## src/rtl/uart_rx_cfg.sv

```systemverilog
// uart_rx_cfg: configurable UART receiver with 16x oversampling, 2-of-3 majority voting per bit
// and a one-word holding register that reports parity, framing, break and overrun conditions.
module uart_rx_cfg #(
    parameter int DATA_BITS = 8,
    parameter int PARITY    = 0,
    parameter int STOP_BITS = 1,
    parameter int DIV_WIDTH = 16
) (
    input  logic                 sourceClk,
    input  logic                 reset,
    input  logic                 rx_in,
    input  logic [DIV_WIDTH-1:0] baud_div,
    output logic [DATA_BITS-1:0] rx_data,
    output logic                 rx_valid,
    input  logic                 rx_ready,
    output logic                 rx_busy,
    output logic                 frame_err,
    output logic                 parity_err,
    output logic                 break_det,
    output logic                 overrun_err
);
    typedef enum logic [2:0] {ST_IDLE, ST_START, ST_DATA, ST_PARITY, ST_STOP, ST_DONE} state_t;

    localparam logic [3:0] LAST_DATA = 4'(DATA_BITS - 1);
    localparam logic [3:0] LAST_STOP = 4'(STOP_BITS - 1);

    state_t               state, state_nxt;
    logic [1:0]           sync, primed;
    logic                 rx_s, rx_prev, fall;
    logic [DIV_WIDTH-1:0] div_cnt;
    logic                 tick, smp, bit_end, maj, s7, s8;
    logic [3:0]           tcnt, bcnt;
    logic [DATA_BITS-1:0] shreg;
    logic                 par_bit, any_one, ferr, done_seen, first, load, par_bad;

    assign rx_s    = sync[1];
    assign fall    = rx_prev & ~rx_s;
    assign tick    = div_cnt >= baud_div;
    assign smp     = tick && tcnt == 4'd9;
    assign bit_end = tick && tcnt == 4'd15;
    assign maj     = (s7 & s8) | (s7 & rx_s) | (s8 & rx_s);
    assign first   = state == ST_DONE && !done_seen;
    assign load    = first && (!rx_valid || rx_ready);
    assign par_bad = (PARITY != 0) && ((^shreg ^ par_bit) == (PARITY == 2));
    assign rx_busy = state != ST_IDLE;

    always_ff @(posedge sourceClk or negedge reset) begin
        if (!reset) state <= ST_IDLE;
        else        state <= state_nxt;
    end

    always_comb begin
        state_nxt = state;
        case (state)
            ST_IDLE:   state_nxt = fall ? ST_START : ST_IDLE;
            ST_START:  state_nxt = (smp && maj) ? ST_IDLE : bit_end ? ST_DATA : ST_START;
            ST_DATA:   if (bit_end && bcnt == LAST_DATA) state_nxt = (PARITY != 0) ? ST_PARITY : ST_STOP;
            ST_PARITY: if (bit_end) state_nxt = ST_STOP;
            ST_STOP:   if (smp && bcnt == LAST_STOP) state_nxt = ST_DONE;
            ST_DONE:   if (any_one || rx_s) state_nxt = ST_IDLE;
            default:   state_nxt = ST_IDLE;
        endcase
    end

    // primed keeps the post-reset synchronizer contents from posing as a falling edge
    always_ff @(posedge sourceClk or negedge reset) begin
        if (!reset) begin
            sync      <= 2'b11;
            primed    <= 2'b00;
            rx_prev   <= 1'b0;
            div_cnt   <= '0;
            tcnt      <= 4'd0;
            bcnt      <= 4'd0;
            s7        <= 1'b1;
            s8        <= 1'b1;
            shreg     <= '0;
            par_bit   <= 1'b0;
            any_one   <= 1'b0;
            ferr      <= 1'b0;
            done_seen <= 1'b0;
        end else begin
            sync      <= {sync[0], rx_in};
            primed    <= {primed[0], 1'b1};
            rx_prev   <= rx_s & primed[1];
            div_cnt   <= (state == ST_IDLE || tick) ? '0 : div_cnt + DIV_WIDTH'(1);
            tcnt      <= (state == ST_IDLE) ? 4'd0 : tick ? tcnt + 4'd1 : tcnt;
            bcnt      <= (state != state_nxt) ? 4'd0 : bit_end ? bcnt + 4'd1 : bcnt;
            done_seen <= state == ST_DONE;
            if (tick && tcnt == 4'd7) s7 <= rx_s;
            if (tick && tcnt == 4'd8) s8 <= rx_s;
            if (state == ST_IDLE) begin
                any_one <= 1'b0;
                ferr    <= 1'b0;
            end else if (smp && state == ST_DATA) begin
                shreg   <= {maj, shreg[DATA_BITS-1:1]};
                any_one <= any_one | maj;
            end else if (smp && state == ST_PARITY) begin
                par_bit <= maj;
                any_one <= any_one | maj;
            end else if (smp && state == ST_STOP) begin
                ferr    <= ferr | ~maj;
                any_one <= any_one | maj;
            end
        end
    end

    // a held, unaccepted word wins over a newly completed frame
    always_ff @(posedge sourceClk or negedge reset) begin
        if (!reset) begin
            rx_data     <= '0;
            rx_valid    <= 1'b0;
            frame_err   <= 1'b0;
            parity_err  <= 1'b0;
            break_det   <= 1'b0;
            overrun_err <= 1'b0;
        end else begin
            overrun_err <= first && rx_valid && !rx_ready;
            rx_valid    <= load | (rx_valid & ~rx_ready);
            if (load) begin
                rx_data    <= shreg;
                frame_err  <= ferr;
                parity_err <= par_bad;
                break_det  <= ~any_one;
            end
        end
    end
endmodule

```

## config.mk

```make
export PLATFORM = ihp-sg13g2
export DESIGN_NAME = uart_rx_cfg
export DESIGN_NICKNAME = d
export VERILOG_FILES = /design/src/rtl/uart_rx_cfg.sv
export SDC_FILE = /design/constraint.sdc
export NUM_CORES = 1
export LEC_CHECK = 0
export BUFFER_PORTS_ARGS = -buffer_cell sg13g2_buf_2
export CORE_MARGIN = 20
export CORE_UTILIZATION = 58
export CTS_CLUSTER_DIAMETER = 50
export CTS_CLUSTER_SIZE = 5
export DETAILED_ROUTE_END_ITERATION = 16
export PLACE_DENSITY = 0.81
export SETUP_SLACK_MARGIN = 0.05
export SYNTH_ARGS = -nofsm -noshare
export SYNTH_HDL_FRONTEND = slang
export SYNTH_SLANG_ARGS = --single-unit
```

## constraint.sdc

```tcl
create_clock -name sourceClk -period 1.9 [get_ports sourceClk]
set_input_delay 0.57 -clock sourceClk [delete_from_list [all_inputs] [get_ports sourceClk]]
set_output_delay 0.57 -clock sourceClk [all_outputs]
set_load 0.005 [all_outputs]
```

==> results of run 1 <==
## flip-flops by register name, summed over array words and instances, names as in the netlist, 2 cells and up
name and count:
div_cnt 16, rx_data 8, shreg 8, bcnt 4, tcnt 4, state 3, primed 2, sync 2
## layout by cell type (no fill, tap or decap), drive strengths merged
cell type / Yosys / routed
buf: 13 / 83
dfrbpq: 57 / 57
inv: 22 / 29
nor2: 28 / 28
nand2: 22 / 22
mux2: 21 / 21
o21ai: 20 / 20
a21oi: 13 / 13
xnor2: 12 / 12
nand2b: 11 / 11
xor2: 10 / 10
a221oi: 10 / 10
nand3: 9 / 9
nor3: 9 / 9
nor2b: 9 / 9
nor4: 7 / 7
a22oi: 5 / 5
nand4: 5 / 5
or3: 5 / 5
and2: 5 / 5
and3: 2 / 2
and4: 2 / 2
nand3b: 1 / 1
a21o: 1 / 1
or2: 1 / 1
tielo: 1 / 1
tiehi: 1 / 1
## cell usage after synthesis, drive strengths merged (2+ instances only)
| master | instances |
|---|---|
| o21ai | 20 |
| nor4 | 7 |
| nor2 | 28 |
| and4 | 2 |
| or3 | 5 |
| and2 | 5 |
| inv | 22 |
| nand2 | 22 |
| nand4 | 5 |
| nor2b | 9 |
| a221oi | 10 |
| xor2 | 10 |
| a21oi | 13 |
| nand2b | 11 |
| mux2 | 21 |
| nor3 | 9 |
| nand3 | 9 |
| xnor2 | 12 |
| dfrbpq | 57 |
| buf | 13 |
| a22oi | 5 |
| and3 | 2 |
## path summary, 6_finish.rpt
check,to,cells after the start,startpoint
max in group asynchronous,bcnt[1]$_DFFE_PN0P_,3,reset
hold reg to reg,primed[1]$_DFF_PN0_,0,primed[0]$_DFF_PN0_
setup / recovery,tcnt[1]$_DFFE_PN0P_,11,baud_div[0]
hold / removal,primed[1]$_DFF_PN0_,0,primed[0]$_DFF_PN0_
setup reg to reg,tcnt[1]$_DFFE_PN0P_,10,div_cnt[8]$_DFF_PN0_
min in group asynchronous,div_cnt[7]$_DFF_PN0_,1,reset
## logic make-up (layout without fill, tap and decap cells)
family          Yosys count  after routing  share of synthesized area, %
mux                      21             21                          7.11
buf+inv                  35            112                          5.32
simple gates            116            116                          19.7
compound gates           49             49                          9.55
xor+xnor                 22             22                          5.96
flops                    57             57                          52.1
other cells               2              2                         0.271
## per-stage QoR
stage          total power [W]  TNS [ns]  setup WS (ns)  hold WS, ns  util, %
3_5_place_dp           0.00206    -0.567        -0.0816        0.187     66.8
2_1_floorplan          0.00197         0          0.126        0.184        -
6_report               0.00304         0          0.233        0.194     71.8
3_3_place_gp           0.00204    -0.163        -0.0381        0.185     66.8
5_1_grt                0.00315         0         0.0945        0.201     71.8
4_1_cts                0.00305         0          0.244        0.195     71.8
## power by group
group          internal, W  switching (W)
logic             0.000110       0.000129
clock network     0.000643       0.000353
registers          0.00175      0.0000622
total              0.00250       0.000543
## cell type report
| class | count | area [um^2] | area share, % |
|---|---|---|---|
| sequential | 57 | 2790 | 44.9 |
| multi-input combinational | 208 | 2270 | 36.4 |
| timing repair buffer | 66 | 597 | 9.60 |
| clock buffer | 17 | 392 | 6.30 |
| inverter | 22 | 120 | 1.93 |
| clock inverter | 7 | 38.1 | 0.613 |
| tie | 2 | 14.5 | 0.233 |
## per-layer routing
| layer | track usage (%) | share of wire (%) | vias up |
|---|---|---|---|
| Metal1 | - | - | 1237 |
| Metal2 | 19.4 | 55 | 1031 |
| Metal3 | 10.4 | 41 | 52 |
| Metal4 | 0.103 | 3.5 | 2 |
| Metal5 | 0 | 0.045 | - |
## worst reg2reg max path, stage delays in order, from the launching register on
cell and delay, ns:
dfrbpq_1 0.21, nor2b_2 0.11, a221oi_1 0.15, a221oi_1 0.11, nand3b_1 0.19, o21ai_1 0.25, buf_8 0.15, buf_1 0.08
buf_1 0.09, o21ai_1 0.06, a21oi_1 0.07
==> metrics.txt, run 1 <==
max-fanout violation count=1; relative slew slack=83.8%; GPL Wtd Cong=0.464; Fin. Hold Viols=0; CP required=2.10 ns; DRC Markers=0; dpl cell area=5790 um^2; final std cells w/o fill=379; crit-path max FO=8; Worst EP arrival=1.87 ns; DIE AREA=18500 um^2; Post-CTS Setup Repair Bufs=0; TritonCTS Buffers=17; clock insertion delay at the later pin of the skew report=0.33 ns; critical path class=in -> reg; critical path's top delay family=compound AO/OA/AOI/OAI gates; CP Buf/Inv Count=4; Finished Cell Area=6220 um^2; routed vias/inst=6.13; layout net count=394; Die Wd=136 um; placed insts=355; Yosys cell types=34; Yosys top cell area share=52.1%; max-cap violations=0; CTS clk-pin slew, worst paths=0.03 ns; post-DP HPWL=6810 um; FP Rows=24; n_diodes=0; Net Count, Synth=322; total track usage=7.19%; VDD IR max=6.17 mV; crit-path most repeated cell=a221oi_1; fillcell total=387; Startpoint Class=primary input; Metal4 wire len=308 um; Mapped Area=5360 um^2; Slew Viols, Final=0; largest net degree at the start of global routing=17; # IOs=34; Metal3 wire len=3650 um; antenna violations before repair=0; clock sinks=57; largest area contributor in the netlist=dfrbpq_1; Core Area=8670 um^2; synth top area cells=dfrbpq_1 52%, mux2_1 7.1%, nor2_1 3.8%; critical path capture point type=register; max incr delay on CP=0.24 ns; Root Buffer=buf_4; vias in the first global route=2375; average size of a mapped cell=17.7 um^2; IO buf count=32; # Taps=0; DR iter-0 viols=113; PD cells=489 nW/um^2; final WL=8880 um; drt first pass iters=4; CP cell instances=buf_2, nor2b_1, a221oi_1, a221oi_1, a221oi_1, o21ai_1, buf_8, buf_1, buf_1, o21ai_1, a21oi_1; register area share after synthesis=52.1%; Most used DFF post-synth=dfrbpq_1; post-route minimum period=1.67 ns; r2r setup slk=0.29 ns; WL/cell=23.4 um; Worst-Margin Slew=0.407 ns; Hold WC Path Type=reg -> reg; Post-Synthesis Cells=302; Final ANT Viol Nets=0; Initial Util=61.8%; first-pass GRT wire length=14500 um; Leak=196 nW; Max Fclk=600 MHz; share of layout cells above drive strength 1=16.1%; clock buffer depth=2; area delta synth->final=16.1%; Final Cycle Share=87.7%; status=finished, violations left; via count=2322; failing checks=fanout limit; Clock Skews=0.00955 ns; hold buffers post-CTS=0; final number of setup-violating endpoints=0; unrepaired setup endpoints after global routing=no; wl on Metal2=4920 um; H-tree levels=4; Ys Warns=1; gr ovfl total=0; CTS tree=done; Seq cells post-synth=57; Die Y-Extent=136 um; post_cts resized=0; Crit-path slowest cell=a221oi_1
Power figures use the tool's default switching activity.
==> inputs of run 2 (changes only) <==
==> constraint.sdc (replaced) <==
create_clock -name sourceClk -period 1.9 [get_ports sourceClk]
set_input_delay 0.095 -clock sourceClk [delete_from_list [all_inputs] [get_ports sourceClk]]
set_output_delay 0.095 -clock sourceClk [all_outputs]
set_load 0.005 [all_outputs]
==> metrics.txt, run 2 (synthesized netlist as in run 1, its figures left out) <==
via count=2274; Startpoint Class=register; WL/cell=23.0 um; combinational power share=7.8%; Psw=0.000529 W; worst r2r dst=s7$_DFFE_PN1P_; CP cell instances=xor2_1, nor4_2, nand4_1, a221oi_1, o21ai_1, buf_1, buf_2, or3_1, mux2_1; antenna violations before repair=0; clock insertion delay at the later pin of the skew report=0.33 ns; unrepaired setup endpoints after global routing=no; clock power share=32.7%; gr ovfl total=0; total track usage=6.89%; cell internal pwr=0.00250 W; critical path capture point type=register; H-tree levels=4; max FFs per register=16; CP Buf/Inv Count=2; Crit-path slowest cell=dfrbpq_2; final WL=8510 um; DRC Markers=0; Initial Util=61.8%; Slew Viols, Final=0; FP Rows=24; dpl cell area=5640 um^2; # Taps=0; min-delay src=primed[0]$_DFF_PN0_; Worst-Margin Slew=0.355 ns; Hold WC Path Type=reg -> reg; DIE AREA=18500 um^2; post-route minimum period=1.68 ns; TritonCTS Buffers=17; Biggest register=div_cnt; status=finished, violations left; fillcell total=394; max-fanout violation count=1; Core Util, Final=70.7%; n_diodes=0; Worst EP arrival=1.89 ns; post-DP HPWL=6500 um; Finished Cell Area=6130 um^2; CTS clk-pin slew, worst paths=0.03 ns; VDD IR max=4.95 mV; clock sinks=57; Final ANT Viol Nets=0; final number of setup-violating endpoints=0; routed vias/inst=6.15; max incr delay on CP=0.22 ns; most frequent cells in the layout=56 x dfrbpq_1, 35 x buf_2, 29 x inv_1; critical path class=reg -> reg; DR iter-0 viols=103; worst hold path endpoint=primed[1]$_DFF_PN0_; Reg-to-Reg Start=div_cnt[10]$_DFF_PN0_; clock buffer depth=2; cells on worst reg2reg path=9; drt first pass iters=4; IO buf count=32; biggest regs=div_cnt x16, rx_data x8, shreg x8; area delta synth->final=14.4%; max-cap violations=0; failing checks=fanout limit; WHS Path Cells=0; Fin. Hold Viols=0; Die Y-Extent=136 um; commonest non-fill, non-tap cell in the layout=dfrbpq_1; crit-path max FO=8; Leak=197 nW; CTS tree=done; final setup TNS=0 ns; CP required=2.11 ns; r2r setup slk=0.22 ns; share of layout cells above drive strength 1=15.9%; PD cells=495 nW/um^2; Root Buffer=buf_4; first-pass GRT wire length=14100 um; # IOs=34; layout net count=385; Clock Skews=0.00304 ns; Reg power frac=59.6%; Max Fclk=595 MHz; largest net degree at the start of global routing=17; Die Wd=136 um; vias in the first global route=2350; critical path's top delay family=simple AND/OR/NAND/NOR gates; Core Area=8670 um^2; Sw Ratio=17.5%; GPL Wtd Cong=0.464; relative slew slack=85.8%; Final Cycle Share=88.4%
-- run 2: layout make-up --
| class | instances | area, um^2 | area share (%) |
|---|---|---|---|
| Sequential cell | 57 | 2790 | 45.6 |
| Multi-Input combinational cell | 208 | 2270 | 37.0 |
| Timing Repair Buffer | 57 | 504 | 8.23 |
| Clock buffer | 17 | 392 | 6.39 |
| Inverter | 22 | 120 | 1.95 |
| Clock inverter | 7 | 38.1 | 0.622 |
| Tie cell | 2 | 14.5 | 0.237 |
-- run 2: how the worst max path moves through the flow --
stage	endpoint	startpoint	cells past startpoint
final	s7$_DFFE_PN1P_	div_cnt[10]$_DFF_PN0_	9
after floorplan	s8$_DFFE_PN1P_	div_cnt[10]$_DFF_PN0_	9
after CTS	bcnt[2]$_DFFE_PN0P_	div_cnt[10]$_DFF_PN0_	8
after global routing	s7$_DFFE_PN1P_	div_cnt[10]$_DFF_PN0_	9
after global placement	bcnt[3]$_DFFE_PN0P_	div_cnt[10]$_DFF_PN0_	8
after detailed placement	bcnt[2]$_DFFE_PN0P_	div_cnt[10]$_DFF_PN0_	8
-- run 2: worst reg2reg max path, stage delays in order (launching register included) --
cell      delay, ns
dfrbpq_2       0.22
xor2_1         0.12
nor4_2         0.17
nand4_1        0.16
a221oi_1       0.16
o21ai_1        0.14
buf_1          0.14
buf_2          0.14
or3_1          0.18
mux2_1         0.14
-- run 2: per-stage QoR --
stage	total power, W	std cells	hold slack [ns]	setup slack [ns]
finish	0.00303	370	0.193	0.220
global route	0.00314	370	0.201	0.0876
CTS	0.00305	369	0.193	0.155
detailed placement	0.00205	342	0.184	0.150
global placement	0.00204	342	0.185	0.269
floorplan	0.00197	302	0.146	0.483
-- run 2: routing by layer --
| layer | global-route usage [%] | wire length, um | vias up | part of all wire (%) |
|---|---|---|---|---|
| Metal5 | 0 | 0 | - | 0 |
| Metal4 | 0.233 | 250 | 0 | 2.9 |
| Metal3 | 10.3 | 3540 | 44 | 42 |
| Metal2 | 18.0 | 4710 | 1012 | 55 |
| Metal1 | - | - | 1218 | - |
-- run 2: power groups by stage --
| stage | Clock [W] | Combinational, W | Sequential (W) |
|---|---|---|---|
| 2_1_floorplan | 0 | 0.000170 | 0.00180 |
| 3_3_place_gp | 0 | 0.000225 | 0.00182 |
| 3_5_place_dp | 0 | 0.000232 | 0.00182 |
| 4_1_cts | 0.00101 | 0.000236 | 0.00180 |
| 5_1_grt | 0.00106 | 0.000272 | 0.00181 |
| 6_report | 0.000990 | 0.000236 | 0.00181 |
-- run 2: timing repair --
item,4_1_cts,5_1_grt
setup buffers,0,1
resized for setup,0,2
hold endpoints to repair,4,0
hold buffers,3,0
setup endpoints to repair,0,5
==> inputs of run 3 (changes only) <==
- CORE_UTILIZATION: 58 -> 35
- PLACE_DENSITY: 0.81 -> unset
==> metrics.txt, run 3 (synthesized netlist as in run 1, its figures left out) <==
status=finished, violations left; failing checks=fanout limit; worst hold path endpoint=sync[1]$_DFF_PN1_; routed vias/inst=5.96; unrepaired setup endpoints after global routing=no; final WL=8390 um; post-DP HPWL=6530 um; largest net degree at the start of global routing=17; Worst EP arrival=1.83 ns; post_cts resized=0; min-delay src=sync[0]$_DFF_PN1_; CTS clk-pin slew, worst paths=0.03 ns; fin worst setup slack=0.256 ns; critical path capture point type=register; max-fanout violation count=1; clock buffer depth=2; PD cells=491 nW/um^2; Initial Util=35.9%; worst r2r dst=bcnt[1]$_DFFE_PN0P_; DRC Markers=0; r2r setup slk=0.26 ns; most frequent cells in the layout=57 x dfrbpq_1, 33 x buf_2, 29 x inv_1; Clock Skews=0.00851 ns; pre-CTS WS=0.195 ns; Final Cycle Share=86.5%; clock insertion delay at the later pin of the skew report=0.33 ns; biggest regs=div_cnt x16, rx_data x8, shreg x8; Hold WC Path Type=reg -> reg; total track usage=4.55%; CTS tree=done; Die Wd=164 um; final setup TNS=0 ns; via count=2224; Fin. Hold Viols=0; layout net count=388; commonest non-fill, non-tap cell in the layout=dfrbpq_1; Worst-Margin Slew=0.285 ns; max FFs per register=16; crit-path max FO=7; cells on worst reg2reg path=9; TritonCTS Buffers=17; CP required=2.09 ns; Startpoint Class=register; drt first pass iters=4; VDD IR max=5.32 mV; share of layout cells above drive strength 1=15.5%; Leak=578 nW; GPL Wtd Cong=0.506; post-route minimum period=1.64 ns; n_diodes=0; critical path class=reg -> reg; IO buf count=32; relative slew slack=88.6%; vias in the first global route=2306; Finished Cell Area=6180 um^2; DR iter-0 viols=92; dpl cell area=5690 um^2; Max Fclk=608 MHz; WL/cell=22.5 um; antenna violations before repair=0; DIE AREA=26800 um^2; H-tree levels=4; Pwr Total=0.00303 W; # Taps=0; Die Y-Extent=164 um; Final ANT Viol Nets=0; Root Buffer=buf_4; area delta synth->final=15.3%; Reg-to-Reg Start=div_cnt[10]$_DFF_PN0_; # IOs=34; final number of setup-violating endpoints=0; FP Rows=32; clock sinks=57; max-cap violations=0; Biggest register=div_cnt; WHS Path Cells=0; first-pass GRT wire length=13600 um; Core Area=14900 um^2; Slew Viols, Final=0; gr ovfl total=0
==> run 3: power breakdown <==
group / switching [W] / total (W) / internal [W]
logic: 0.000125 / 0.000239 / 0.000114
registers: 0.0000618 / 0.00181 / 0.00175
clock network: 0.000343 / 0.000987 / 0.000643
total: 0.000530 / 0.00303 / 0.00250
==> run 3: final cells by class <==
class,instances,area [um^2]
flip-flops and latches,57,2790
repair buffers,60,555
clock buffers,17,392
clock inverters,7,38.1
fillers,915,8740
tie cells,2,14.5
inverters,22,120
multi-input cells,208,2270
==> run 3: per-layer routing <==
| layer | GRT usage [%] | up-vias | wire length, um |
|---|---|---|---|
| Metal1 | - | 1220 | - |
| Metal2 | 10.9 | 977 | 4350 |
| Metal3 | 7.69 | 27 | 3890 |
| Metal4 | 0 | 0 | 152 |
| Metal5 | 0 | - | 0 |
==> run 3: critical path, cell delays in order (launching register included) <==
cell      delay (ns)
dfrbpq_1        0.23
xor2_1          0.13
nor4_2          0.15
nand4_1         0.14
a221oi_1        0.15
buf_1           0.18
or2_2           0.15
nand4_1         0.11
buf_2           0.12
a221oi_1        0.14
==> run 3: worst max path at each step <==
stage,from,to,slack (ns)
after detailed placement,div_cnt[10]$_DFF_PN0_,bcnt[3]$_DFFE_PN0P_,0.19
after floorplan,div_cnt[10]$_DFF_PN0_,s8$_DFFE_PN1P_,0.48
after global placement,div_cnt[3]$_DFF_PN0_,bcnt[0]$_DFFE_PN0P_,0.25
after global routing,div_cnt[10]$_DFF_PN0_,bcnt[2]$_DFFE_PN0P_,0.06
after CTS,div_cnt[10]$_DFF_PN0_,bcnt[3]$_DFFE_PN0P_,0.18
final,div_cnt[10]$_DFF_PN0_,bcnt[1]$_DFFE_PN0P_,0.26
==> run 3: what timing repair did <==
item / CTS / global route
setup buffers: 0 / 1
hold buffers: 2 / 1
setup endpoints to repair: 0 / 4
hold endpoints to repair: 3 / 3
==> run 3: through the flow <==
step                util, %  hold slack, ns  cells
floorplan                 -           0.146    302
global placement       38.1           0.185    345
detailed placement     38.1           0.184    345
CTS                    41.2         0.00654    371
global route           41.4           0.195    373
finish                 41.4           0.193    373
